--- src/rtl/hazard_ctrl.sv ---
// ---------------------------------------------------------------------------
// hazard_ctrl
//
// Central stall/flush sequencer for the 5-stage pipelined ARMv8 core. It
// resolves three hazard sources, in this priority order:
//   1. taken-branch redirects
//   2. multi-cycle EX operations (MUL/DIV)
//   3. load-use dependencies
//
// Optional feature: define HAZ_PERF_EN to add the saturating performance
// counters stall_cnt and flush_cnt. Without the macro those ports and their
// logic are absent, and the rest of the behaviour is unchanged.
//
// Parameters:
//   MULTI_LAT  EX residency of a multi-cycle op, in cycles (2..16).
//              A multi-cycle op produces MULTI_LAT-1 stall cycles.
//   REG_W      register specifier width. The all-ones specifier (XZR)
//              never creates a hazard.
//
// Ports:
//   clk          rising-edge clock
//   Reset_n      asynchronous, active-low reset
//   id_rn/id_rm  ID-stage source registers
//   id_use_rn/rm ID instruction actually reads id_rn / id_rm
//   ex_rd        EX-stage destination register
//   ex_memread   EX instruction is a load
//   ex_mc        EX instruction is a multi-cycle op
//   br_taken     an older branch resolved taken this cycle
//   stall_*      hold the PC, IF/ID and ID/EX pipeline registers
//   flush_*      load a bubble into IF/ID, ID/EX and EX/MEM at the next edge
//   mc_busy      a multi-cycle sequence is in progress
//   stall_cnt    (HAZ_PERF_EN) number of cycles with stall_pc=1
//   flush_cnt    (HAZ_PERF_EN) number of cycles with br_taken=1
// ---------------------------------------------------------------------------
module hazard_ctrl #(
    parameter int MULTI_LAT = 4,
    parameter int REG_W     = 5
) (
    input  logic             clk,
    input  logic             Reset_n,
    input  logic [REG_W-1:0] id_rn,
    input  logic [REG_W-1:0] id_rm,
    input  logic             id_use_rn,
    input  logic             id_use_rm,
    input  logic [REG_W-1:0] ex_rd,
    input  logic             ex_memread,
    input  logic             ex_mc,
    input  logic             br_taken,
    output logic             stall_pc,
    output logic             stall_ifid,
    output logic             stall_idex,
    output logic             flush_ifid,
    output logic             flush_idex,
    output logic             flush_exmem,
    output logic             mc_busy
`ifdef HAZ_PERF_EN
    ,
    output logic [31:0]      stall_cnt,
    output logic [31:0]      flush_cnt
`endif
);

    typedef enum logic [1:0] {
        RUN     = 2'd0,
        MC_BUSY = 2'd1,
        MC_DONE = 2'd2
    } state_t;

    // The RUN cycle is the first stall cycle and MC_DONE is the release
    // cycle. That leaves MULTI_LAT-2 MC_BUSY cycles, so the counter is
    // loaded with MULTI_LAT-3 and terminates on zero.
    localparam logic [3:0] LP_CNT_INIT = (MULTI_LAT > 2) ? 4'(MULTI_LAT - 3) : 4'd0;

    state_t     r_state;
    state_t     w_state_nxt;
    logic [3:0] r_cnt;
    logic [3:0] w_cnt_nxt;
    logic       w_lu;

    // XZR reads as zero, so a load targeting it can never feed a consumer.
    assign w_lu = ex_memread && (ex_rd != '1) &&
                  ((id_use_rn && (id_rn == ex_rd)) ||
                   (id_use_rm && (id_rm == ex_rd)));

    always_comb begin
        stall_pc    = 1'b0;
        stall_ifid  = 1'b0;
        stall_idex  = 1'b0;
        flush_ifid  = 1'b0;
        flush_idex  = 1'b0;
        flush_exmem = 1'b0;
        mc_busy     = 1'b0;
        w_state_nxt = r_state;
        w_cnt_nxt   = r_cnt;

        if (!Reset_n) begin
            // Every output reads 0 while reset is held, even mid-sequence.
            w_state_nxt = RUN;
            w_cnt_nxt   = 4'd0;
        end else if (br_taken) begin
            // The ID/EX flush kills any in-flight multi-cycle op,
            // so the sequence is abandoned.
            flush_ifid  = 1'b1;
            flush_idex  = 1'b1;
            w_state_nxt = RUN;
        end else begin
            case (r_state)
                RUN: begin
                    if (ex_mc) begin
                        stall_pc    = 1'b1;
                        stall_ifid  = 1'b1;
                        stall_idex  = 1'b1;
                        flush_exmem = 1'b1;
                        mc_busy     = 1'b1;
                        if (MULTI_LAT == 2) begin
                            w_state_nxt = MC_DONE;
                        end else begin
                            w_state_nxt = MC_BUSY;
                            w_cnt_nxt   = LP_CNT_INIT;
                        end
                    end else if (w_lu) begin
                        stall_pc   = 1'b1;
                        stall_ifid = 1'b1;
                        flush_idex = 1'b1;
                    end
                end
                MC_BUSY: begin
                    stall_pc    = 1'b1;
                    stall_ifid  = 1'b1;
                    stall_idex  = 1'b1;
                    flush_exmem = 1'b1;
                    mc_busy     = 1'b1;
                    if (r_cnt == 4'd0) begin
                        w_state_nxt = MC_DONE;
                    end else begin
                        w_cnt_nxt = r_cnt - 4'd1;
                    end
                end
                MC_DONE: begin
                    // ex_mc is ignored here so that the finished op
                    // advances into MEM.
                    w_state_nxt = RUN;
                    if (w_lu) begin
                        stall_pc   = 1'b1;
                        stall_ifid = 1'b1;
                        flush_idex = 1'b1;
                    end
                end
                default: begin
                    w_state_nxt = RUN;
                end
            endcase
        end
    end

    always_ff @(posedge clk or negedge Reset_n) begin
        if (!Reset_n) begin
            r_state <= RUN;
            r_cnt   <= 4'd0;
        end else begin
            r_state <= w_state_nxt;
            r_cnt   <= w_cnt_nxt;
        end
    end

`ifdef HAZ_PERF_EN
    // Both counters saturate instead of wrapping, so that a long run still
    // reads as "at least" this many events.
    always_ff @(posedge clk or negedge Reset_n) begin
        if (!Reset_n) begin
            stall_cnt <= 32'd0;
            flush_cnt <= 32'd0;
        end else begin
            if (stall_pc && (stall_cnt != 32'hFFFF_FFFF)) begin
                stall_cnt <= stall_cnt + 32'd1;
            end
            if (br_taken && (flush_cnt != 32'hFFFF_FFFF)) begin
                flush_cnt <= flush_cnt + 32'd1;
            end
        end
    end
`endif

endmodule

--- config.mk ---
export PLATFORM = ihp-sg13g2
export DESIGN_NAME = hazard_ctrl
export DESIGN_NICKNAME = d
export VERILOG_FILES = /design/src/rtl/hazard_ctrl.sv
export SDC_FILE = /design/constraint.sdc
export NUM_CORES = 1
export LEC_CHECK = 0
export ABC_AREA = 1
export BUFFER_PORTS_ARGS = -buffer_cell sg13g2_buf_2
export CORE_AREA = 24 24 87 90
export CTS_CLUSTER_DIAMETER = 60
export DETAILED_ROUTE_END_ITERATION = 8
export DIE_AREA = 0 0 111 114
export PLACE_DENSITY_LB_ADDON = 0.1
export SYNTH_ARGS = -nofsm -noshare
export SYNTH_HDL_FRONTEND = slang
export SYNTH_SLANG_ARGS = --single-unit
export TNS_END_PERCENT = 100
--- constraint.sdc ---
create_clock -name clk -period 1.1 [get_ports clk]
set_clock_uncertainty 0.1 [all_clocks]
set_input_delay 0.165 -clock clk [delete_from_list [all_inputs] [get_ports clk]]
set_output_delay 0.165 -clock clk [all_outputs]
set_load 0.02 [all_outputs]
# Word level (Yosys, flattened, before mapping)
# Index checks and enable logic that the tools add are counted.
[classes]
muxes = 25
n_reduce_logical = 9
n_addsub = 1
eq_ne = 11
[ops]
columns = ["cell", "count"]
rows = [
  ["two-way mux 4 bit", 4],
  ["two-way mux 1 bit", 12],
  ["equality test 5 bit", 2],
  ["two-way mux 2 bit", 4],
  ["!= test 4 bit, second input constant", 2],
  ["one-hot mux 4 bit (2 select lines)", 1],
  ["!= test 3 bit, second input constant", 2],
  ["!= test 5 bit, second input constant", 1],
  ["logical AND 1 bit", 4],
  ["zero test 4 bit", 1],
  ["one-hot mux 1 bit (2 select lines)", 2],
  ["one-hot mux 2 bit (2 select lines)", 1],
  ["AND reduction 4 bit", 1],
  ["subtractor 4 x 1 -> 4 bit, second input constant", 1],
  ["!= test 3 x 1 -> 1 bit, second input constant", 1],
  ["one-hot mux 1 bit (3 select lines)", 1],
  ["equality test 2 x 1 -> 1 bit, second input constant", 1],
  ["equality test 2 bit, second input constant", 1],
  ["zero test 2 bit", 1],
  ["!= test 2 bit, second input constant", 1],
  ["AND reduction 2 bit", 1],
  ["logical OR 1 bit", 1],
]
[word_totals]
regBits = 6
output_inout_bits = 7

# Depth between registers and ports, before layout
# Gate-level depths: netlist of run 1.
[logic_depth]
word_depth = 9
ltp_mapped = 9

# Worst setup path after synthesis of run 1
# No wires, ideal clock.
[synth_timing]
path_kind = "register to output"
from = "register r_state[1]"
to = "output port stall_pc"
path_stages_with_launch = 7
arrival_ns = 0.796
path_slack_ns = 0.039
cell_sequence = "dfrbpq_1 -> nor2_1 -> o21ai_1 -> nor2_1 -> inv_1 -> nand2_1 -> buf_1"
[synth_via]
elab_chain_len = 4
word_cells_on_any_way = 6
[synth_rtl]
columns = ["element", "line", "text"]
rows = [
  ["from (decl)", "74", "state_t r_state;"],
  ["from (signal assigned)", "161", "r_state <= w_state_nxt;"],
  ["equality test 2 bit, or another cell as far along", "n/a", ""],
  ["one-hot mux 1 bit (3 select lines) *", "n/a", ""],
  ["two-way mux 1 bit * (2 in a row)", "n/a", ""],
  ["to (decl)", "49", "output logic stall_pc,"],
]
# Mark *: on every way between the ends. The rest lies on a longest branch, timed or not.

# Final worst setup path of run 1
[layout_timing]
from = "input port ex_rd[2]"
to = "output port stall_ifid"
[layout_via]
elab_chain_len = 9
word_cells_on_any_way = 13
[layout_rtl]
columns = ["element", "line", "text"]
rows = [
  ["from (decl)", "45", "input logic [REG_W-1:0] ex_rd,"],
  ["equality test 5 bit, on equally long branches", "82, 83", ""],
  ["logical AND 1 bit, on equally long branches", "82, 83", ""],
  ["logical OR 1 bit", "82", "((id_use_rn && (id_rn == ex_rd)) ||"],
  ["logical AND 1 bit *", "81", "assign w_lu = ex_memread && (ex_rd != '1) &&"],
  ["two-way mux 1 bit *", "121, 143", ""],
  ["two-way mux 1 bit", "109", "if (ex_mc) begin"],
  ["one-hot mux 1 bit (3 select lines) *", "107", "case (r_state)"],
  ["two-way mux 1 bit *", "100", "end else if (br_taken) begin"],
  ["two-way mux 1 bit *", "96", "if (!Reset_n) begin"],
  ["to (decl)", "50", "output logic stall_ifid,"],
]
# Marks and branches as above.

==> flow_metrics.tcl, run 1 <==
set metrics [dict create \
    status "complete, no violations" \
    drc_errors 0 \
    synth.most_common_cell "nand2_1" \
    vias_per_cell 4.884 \
    tns_ns 0 \
    die_h_um 114 \
    vdd.ir_drop.worst_mv 1.228 \
    cap_violations 0 \
    yosys-top-cells-count "21 x nand2_1, 13 x inv_1, 11 x nor2_1" \
    fin_crit_ns 1.066 \
    area_growth_pct 39.82 \
    r2r_slack_ns 0.09 \
    hpwlAfterDp_um 2210 \
    dr.pass1.iters 3 \
    ys_warn_count 1 \
    cp_cell_sequence "buf_2 > xor2_1 > nor2_1 > nand3_1 > nand2_1 > nand3_1 > nand2_1 > buf_2" \
    synth_fp_nets 112 \
    cp_slowest_cell "xor2_1" \
    worst-slew-pin-transition_ns 0.1720 \
    ys.flop_type "dfrbpq_1" \
    final-hold-violation-count 0 \
    grt_start_max_net_pins 8 \
    clock-sinks 6 \
    clk_pin_slew_ns 0.04 \
    critPathMaxStageDelay_ns 0.11 \
    synthCells 90 \
    critPathMaxFanout 4 \
    cp_data_required_time_ns 0.83 \
    rows 16 \
    synth.distinct_cells 15 \
    start_util_pct 26.00 \
    portBuffers 28 \
    crit_path_end_kind "primary output" \
    drtIter0Drc 11 \
    grt_pass1_vias 687 \
    fmax_mhz 938.2 \
    hold_path_class "in -> async" \
    dieWidth_um 111 \
    cp_top_family "simple AND/OR/NAND/NOR gates" \
    h-tree-depth 1 \
    rsz0062_at_grt "yes" \
    io_pins 29 \
    track_usage_pct 3.007 \
    clockRootBuffer "buf_2" \
    drt-total-wl_um 2475 \
    clk_path_buf_depth 2 \
    diodes 0 \
    ys_ff_latch 6 \
    num_vias 591 \
    grt-ovfl-total 0 \
    coreArea_um2 3803 \
    clock_latency_ns 0.15 \
    setup_violations 0 \
    synth-seq-area-share_pct 29.72 \
    cts_buffers 3 \
    drive_gt1_share_pct 37.19 \
    wl_per_cell_um 20.45 \
    leakage_nw 153.9 \
    drv_fanout 0 \
    yosys-top-cells-area "dfrbpq_1 30%, nand2_1 15%, nor2_1 8.1%" \
    arrival_ns 0.80 \
    grt_pass1_wl_um 4060 \
    antenna_left 0 \
    avgSynthCellArea_um2 10.99 \
    cts_tree "built" \
    relSlewSlack_pct 93.14 \
    antenna_found_initial 0 \
    criticalPathCategory "in -> out" \
    fin_nets 145 \
    postCtsSetupBuffers 0 \
    taps 0 \
    slew_viol_final 0 \
    cp-start-kind "primary input" \
    routabilityCongestion 0.4970 \
    critPathBufInv 2 \
    die_area_um2 12650 \
    synth_area_leader_cell "dfrbpq_1" \
    p_per_area_nw_per_um2 402.2 \
    synth_top_area_share_pct 29.72 \
    syn_area_um2 988.8 \
    period_share_pct 96.90 \
    power.total_mw 0.5560 \
]
power breakdown:
group / total [mW] / switching (mW) / internal, mW
clock network: 0.102 / 0.0486 / 0.0535
logic: 0.141 / 0.0683 / 0.0723
registers: 0.313 / 0.00584 / 0.307
metal layers:
metal | GRT usage, % | wire length [um] | share of wire [%] | up-vias
Metal5 | 0 | 0 | 0 | -
Metal4 | 0 | 0 | 0 | 0
Metal3 | 5.058 | 1178 | 48 | 0
Metal2 | 7.250 | 1296 | 52 | 248
Metal1 | - | - | - | 343
worst paths after layout:
kind,start,end,cells after the start
hold reg to reg,r_cnt[2]$_DFFE_PN0P_,r_cnt[2]$_DFFE_PN0P_,2
min in group clk,Reset_n,r_cnt[0]$_DFFE_PN0P_,3
max in group asynchronous,Reset_n,r_cnt[3]$_DFFE_PN0P_,2
setup / recovery,ex_rd[2],stall_ifid,8
setup reg to reg,r_cnt[1]$_DFFE_PN0P_,r_cnt[3]$_DFFE_PN0P_,7
hold / removal,Reset_n,r_cnt[2]$_DFFE_PN0P_,1
cells in the final DEF (no fill, tap or decap):
master and count:
dfrbpq_1 4, inv_1 11, inv_2 2, nor2_2 5, buf_2 27, nand2b_2 1
xor2_1 5, buf_8 3, o21ai_1 8, nand3_1 8, nand4_1 1, dfrbpq_2 2
nand2_2 4, buf_1 3, nand2_1 17, nor2_1 8, a21oi_1 2, nand2b_1 4
xnor2_1 1, buf_16 1, nor2b_1 4
state kept, by name, summed over array words and instances (netlist names):
| register | flops |
|---|---|
| r_cnt | 4 |
| r_state | 2 |
repair_timing:
| action | CTS | global route |
|---|---|---|
| endpoints found under the setup margin | 2 | 4 |
| pin swaps | 0 | 6 |
| gates resized for setup | 2 | 14 |
| hold buffers | 0 | 0 |
layout make-up:
cell class	instances	area (um2)
clock buffers	3	27.22
fillers	282	2420
inverters	13	74.39
multi-input cells	68	627.8
flip-flops and latches	6	297.6
repair buffers	31	355.6
stage by stage:
stage	hold WS [ns]	util, %	cell area (um2)	instances	worst slack (ns)
6_report	0.1304	36.36	1383	121	0.03411
5_1_grt	0.1259	36.36	1383	121	-0.04395
4_1_cts	0.1239	33.59	1277	121	0.01084
3_5_place_dp	0.2079	32.68	1243	118	-0.008738
3_3_place_gp	0.2023	32.68	1243	118	0.008301
2_1_floorplan	0.1620	-	988.8	90	0.03887
cell families after synthesis:
logic type | after synthesis | synth area share (%)
buf+inv | 16 | 9.358
compound gates | 10 | 9.174
simple gates | 52 | 42.94
flops | 6 | 29.72
xor+xnor | 6 | 8.807
(Power assumes the default switching activity.)
==> inputs of run 2 (changes only) <==
--- a/config.mk
+++ b/config.mk
@@ -6,5 +6,4 @@
 export NUM_CORES = 1
 export LEC_CHECK = 0
-export ABC_AREA = 1
 export BUFFER_PORTS_ARGS = -buffer_cell sg13g2_buf_2
 export CORE_AREA = 24 24 87 90
==> constraint.sdc (replaced) <==
create_clock -name clk -period 1.3 [get_ports clk]
set_clock_uncertainty 0.1 [all_clocks]
set_input_delay 0.065 -clock clk [delete_from_list [all_inputs] [get_ports clk]]
set_output_delay 0.065 -clock clk [all_outputs]
set_load 0.02 [all_outputs]
==> run 2 against run 1 <==
  * Cell count fell by 25%
  * Register-to-register slack improved by 0.21 ns
  * Critical path depth fell by 3
  * Largest cell class unchanged
  * Die area did not move
  * Critical endpoint is now stall_pc
  * First-iteration DRC count rose by 9.1%
  * Core utilization fell by 6.2 points
  * Setup slack improved by 0.17 ns
  * Design area fell by 17%
==> flow_metrics.tcl, run 2 <==
set metrics [dict create \
    antenna_left 0 \
    fin_nets 115 \
    mostFrequentLayoutCells "31 x buf_2, 9 x xor2_1, 6 x dfrbpq_1" \
    fin_crit_ns 1.096 \
    fmax_mhz 912.7 \
    setup_violations 0 \
    worstRegToRegCells 4 \
    postCtsSetupBuffers 0 \
    timing.final.ws_setup_ns 0.2044 \
    synth_area_leader_cell "dfrbpq_1" \
    antenna_found_initial 0 \
    clockRootBuffer "buf_2" \
    dr.pass1.iters 6 \
    hold_path_class "in -> async" \
    critPathMaxFanout 7 \
    yosys-top-cells-count "9 x xor2_1, 6 x dfrbpq_1, 5 x nand2_1" \
    dieWidth_um 111 \
    vdd.ir_drop.worst_mv 2.089 \
    cp_data_required_time_ns 1.13 \
    area_growth_pct 30.25 \
    synthCells 62 \
    worst-slew-pin-transition_ns 0.2075 \
    diodes 0 \
    dpl_cell_area_um2 1121 \
    crit_path_end_kind "primary output" \
    yosys-top-cells-area "dfrbpq_1 33%, xor2_1 15%, a21oi_1 4.1%" \
    wl_per_cell_um 26.05 \
    r2r_slack_ns 0.30 \
    ys_warn_count 1 \
    period_share_pct 84.28 \
    grt_pass1_wl_um 3571 \
    cts_hold_buffers 0 \
    portBuffers 28 \
    final_core_util_pct 30.20 \
    slew_viol_final 0 \
    die_h_um 114 \
    hold_ws_ns 0.02702 \
    ys.flop_type "dfrbpq_1" \
    largest_register "r_cnt" \
    cp-start-kind "flop" \
    status "complete, no violations" \
    cts_resized 0 \
    cts_buffers 3 \
    clock_latency_ns 0.14 \
    drt-total-wl_um 2371 \
    grt-ovfl-total 0 \
    relSlewSlack_pct 91.72 \
    drv_fanout 0 \
    io_pins 29 \
    synth-seq-area-share_pct 33.33 \
    clock-sinks 6 \
    criticalPathCategory "reg -> out" \
    syn_area_um2 881.8 \
    die_area_um2 12650 \
    cts_tree "built" \
    final-hold-violation-count 0 \
    drc_errors 0 \
    grt_start_max_net_pins 8 \
    grt_pass1_vias 543 \
    rows 16 \
    num_vias 492 \
    drive_gt1_share_pct 39.56 \
    leakage_nw 167.7 \
    cap_violations 0 \
    tns_ns 0 \
    synth.distinct_cells 26 \
    synth.most_common_cell "xor2_1" \
    r2r_end "r_cnt[2]$_DFFE_PN0P_" \
    start_util_pct 23.19 \
    final_area_um2 1149 \
    hpwlAfterDp_um 2038 \
    h-tree-depth 1 \
    vias_per_cell 5.407 \
    drtIter0Drc 12 \
    routabilityCongestion 0.4837 \
    clk_path_buf_depth 2 \
    arrival_ns 0.93 \
    clk_pin_slew_ns 0.04 \
    track_usage_pct 2.786 \
    synth_top_area_share_pct 33.33 \
    ys_ff_latch 6 \
    p_per_area_nw_per_um2 381.3 \
    synth_fp_nets 84 \
    r2r-start "r_cnt[0]$_DFFE_PN0P_" \
    dpl_worst_slack_ns 0.2528 \
    largest_register_ffs 4 \
    coreArea_um2 3803 \
    final_common_cell "buf_2" \
    rsz0062_at_grt "no" \
    taps 0 \
    avgSynthCellArea_um2 14.22 \
    reg_top3 "r_cnt x4, r_state x2" \
]
run 2: cell type report:
type | instances | area [um2]
flip-flops and latches | 6 | 293.9
multi-input cells | 49 | 544.3
inverters | 4 | 21.77
fillers | 281 | 2654
repair buffers | 29 | 261.3
clock buffers | 3 | 27.22
run 2: routing by layer:
layer	vias to the layer above	wire [um]	GRT usage [%]
Metal4	0	32	0
Metal1	273	-	-
Metal5	-	0	0
Metal3	2	1028	4.518
Metal2	217	1310	6.942
run 2: worst max-delay path by stage:
stage,startpoint,endpoint,slack [ns]
after CTS,r_state[0]$_DFFE_PN0P_,stall_pc,0.18
after detailed placement,ex_rd[0],stall_pc,0.25
after floorplan,r_state[0]$_DFFE_PN0P_,stall_pc,0.29
after global routing,r_state[0]$_DFFE_PN0P_,stall_pc,0.10
final,r_state[0]$_DFFE_PN0P_,stall_pc,0.20
after global placement,ex_rd[0],stall_pc,0.26
run 2: where the power goes:
part | internal, mW | total (mW) | switching, mW
Sequential | 0.256 | 0.260 | 0.00466
Combinational | 0.0478 | 0.0924 | 0.0446
Clock | 0.0452 | 0.0854 | 0.0400
run 2: logic make-up (layout without fill, tap and decap cells):
kind of cell	Yosys count	in the layout	synth area share (%)
and+or+nand+nor	26	26	29.63
AOI/OAI and AO/OA	12	12	13.99
buffers and inverters	7	36	4.938
DFF	6	6	33.33
xor gates and xnor gates	11	11	18.11
run 2: metrics by stage:
stage | instances | total power, mW
2_1_floorplan | 62 | 0.3114
3_3_place_gp | 88 | 0.3568
3_5_place_dp | 88 | 0.3557
4_1_cts | 91 | 0.4434
5_1_grt | 91 | 0.4644
6_report | 91 | 0.4380
run 2: worst max-delay path: stages (launching register included):
cell and delay (ns):
dfrbpq_1 0.23, nand3b_1 0.12, a21oi_1 0.10, nand2b_1 0.08, o21ai_1 0.11, buf_2 0.14
==> inputs of run 3 (changes only) <==
- ABC_AREA: default -> 1
- clock period: 1.3 -> 0.95 ns (I/O delays scaled with it)
==> run 3 against run 2 <==
  * The flow now finishes with violations (setup timing)
  * Routed wire length grew 15%
  * Clock power grew 37%
  * Sequential power grew 39%
  * Flip-flop and latch count is the same
  * Largest cell class unchanged
  * Critical path type is now reg -> reg
  * Sequential share of layout area shrank 6.0 points
  * Critical endpoint is now r_cnt[2]$_DFFE_PN0P_
  * Critical path depth grew 3
  * Non-clock buffer count grew 17
  * First-iteration DRC count grew 8.3%
==> flow_metrics.tcl, run 3 (synthesis gave the netlist of run 1 again) <==
set metrics [dict create \
    status "finished, violations left" \
    dpl_cell_area_um2 1265 \
    rsz0062_at_grt "yes" \
    cts_hold_buffers 0 \
    largest_register_ffs 4 \
    clk_path_buf_depth 2 \
    critPathMaxStageDelay_ns 0.19 \
    critPathBufInv 1 \
    fin_nets 160 \
    timing.final.ws_setup_ns -0.01348 \
    clock-sinks 6 \
    cp_slowest_cell "dfrbpq_2" \
    r2r-start "r_cnt[0]$_DFFE_PN0P_" \
    mostFrequentLayoutCells "28 x buf_2, 18 x nand2_1, 15 x buf_1" \
    drc_errors 0 \
    grt_pass1_wl_um 3967 \
    cp-start-kind "flop" \
    die_area_um2 12650 \
    routabilityCongestion 0.5014 \
    hold_path_class "in -> reg" \
    die_h_um 114 \
    final_common_cell "buf_2" \
    taps 0 \
    reg_top3 "r_cnt x4, r_state x2" \
    hpwlAfterDp_um 2209 \
    dieWidth_um 111 \
    grt_pass1_vias 671 \
    wl_per_cell_um 20.10 \
    clock_latency_ns 0.14 \
    leakage_nw 146.8 \
    fill_cells 277 \
    io_pins 29 \
    rows 16 \
    critPathMaxFanout 3 \
    r2r_slack_ns -0.01 \
    worstRegToRegCells 8 \
    vias_per_cell 4.676 \
    num_vias 636 \
    drtIter0Drc 13 \
    grt_start_max_net_pins 8 \
    cts_tree "built" \
    cp_data_required_time_ns 0.87 \
    portBuffers 28 \
    worst-slew-pin-transition_ns 0.1898 \
    drt-total-wl_um 2733 \
    final_area_um2 1528 \
    period_share_pct 101.4 \
    crit_top_cell "nor2_2" \
    antenna_left 0 \
    clk_pin_slew_ns 0.04 \
    drive_gt1_share_pct 38.97 \
    grt-ovfl-total 0 \
    cp.depth 8 \
    setup_violations 1 \
    vdd.ir_drop.worst_mv 4.914 \
    final-hold-violation-count 0 \
    arrival_ns 0.88 \
    whs_path_depth 3 \
    min_to "r_state[1]$_DFFE_PN0P_" \
    coreArea_um2 3803 \
    relSlewSlack_pct 92.43 \
    crit_path_end_kind "flop" \
    criticalPathCategory "reg -> reg" \
    violations "setup timing" \
    fmax_mhz 1038 \
    final_core_util_pct 40.17 \
    r2r_end "r_cnt[2]$_DFFE_PN0P_" \
    cp_cell_sequence "nor2_2 > nand2b_2 > nor2_2 > a21oi_2 > nor2_2 > buf_1 > nand2_1 > o21ai_1" \
    fin_crit_ns 0.9635 \
    diodes 0 \
    area_growth_pct 54.49 \
    clockRootBuffer "buf_2" \
    drv_fanout 0 \
    h-tree-depth 1 \
    dr.pass1.iters 3 \
    antenna_found_initial 0 \
    slew_viol_final 0 \
    cp_top_family "simple AND/OR/NAND/NOR gates" \
    p_per_area_nw_per_um2 439.0 \
    track_usage_pct 3.007 \
    cap_violations 0 \
    cts_buffers 3 \
    power.total_mw 0.6706 \
    start_util_pct 26.00 \
    largest_register "r_cnt" \
    min_from "ex_mc" \
]
-- run 3: how the worst max path moves through the flow --
| stage | to | from |
|---|---|---|
| floorplan | stall_pc | r_state[1]$_DFFE_PN0P_ |
| global placement | r_cnt[0]$_DFFE_PN0P_ | r_cnt[1]$_DFFE_PN0P_ |
| detailed placement | r_cnt[0]$_DFFE_PN0P_ | r_cnt[1]$_DFFE_PN0P_ |
| CTS | r_cnt[0]$_DFFE_PN0P_ | r_cnt[1]$_DFFE_PN0P_ |
| global route | r_cnt[2]$_DFFE_PN0P_ | r_state[0]$_DFFE_PN0P_ |
| finish | r_cnt[2]$_DFFE_PN0P_ | r_cnt[0]$_DFFE_PN0P_ |
-- run 3: final cells by class --
type	count	area [um2]	share of cell area, %
clock buffer	3	27.22	1.781
timing repair buffer	46	477.2	31.24
multi-input combinational	68	651.4	42.64
sequential	6	299.4	19.60
inverter	13	72.58	4.751
-- run 3: through the flow --
step           cells   TNS, ns  hold WS [ns]  worst slack (ns)
3_5_place_dp     121  -0.08512        0.2145          -0.04263
6_report         136  -0.01348       0.06733          -0.01348
4_1_cts          129  -0.02417       0.05722          -0.02417
5_1_grt          136   -0.4447       0.06411          -0.08217
2_1_floorplan     90         0       0.04451          0.006366
3_3_place_gp     121  -0.04768        0.2135          -0.03949
-- run 3: what timing repair did --
action	4_1_cts	5_1_grt
setup buffers	5	7
endpoints found under the setup margin	6	12
pin swaps	5	10
cloned	0	0
resized for setup	5	20
-- run 3: routing by layer --
metal   vias up  global-route usage (%)  share of wire, %  routed length, um
Metal4        0                       0              0.26                  7
Metal3        4                   5.144                45               1236
Metal1      374                       -                 -                  -
Metal5        -                       0                 0                  0
Metal2      258                   7.135                54               1489
-- run 3: where the power goes --
part	internal [mW]	total (mW)	switching (mW)
logic	0.100	0.193	0.0926
registers	0.356	0.361	0.00476
clock network	0.0619	0.117	0.0549
-- run 3: worst reg2reg max path, stage delays in order (launching register included) --
cell      delay [ns]
dfrbpq_2        0.19
nor2_2          0.08
nand2b_2        0.08
nor2_2          0.06
a21oi_2         0.07
nor2_2          0.09
buf_1           0.09
nand2_1         0.05
o21ai_1         0.04
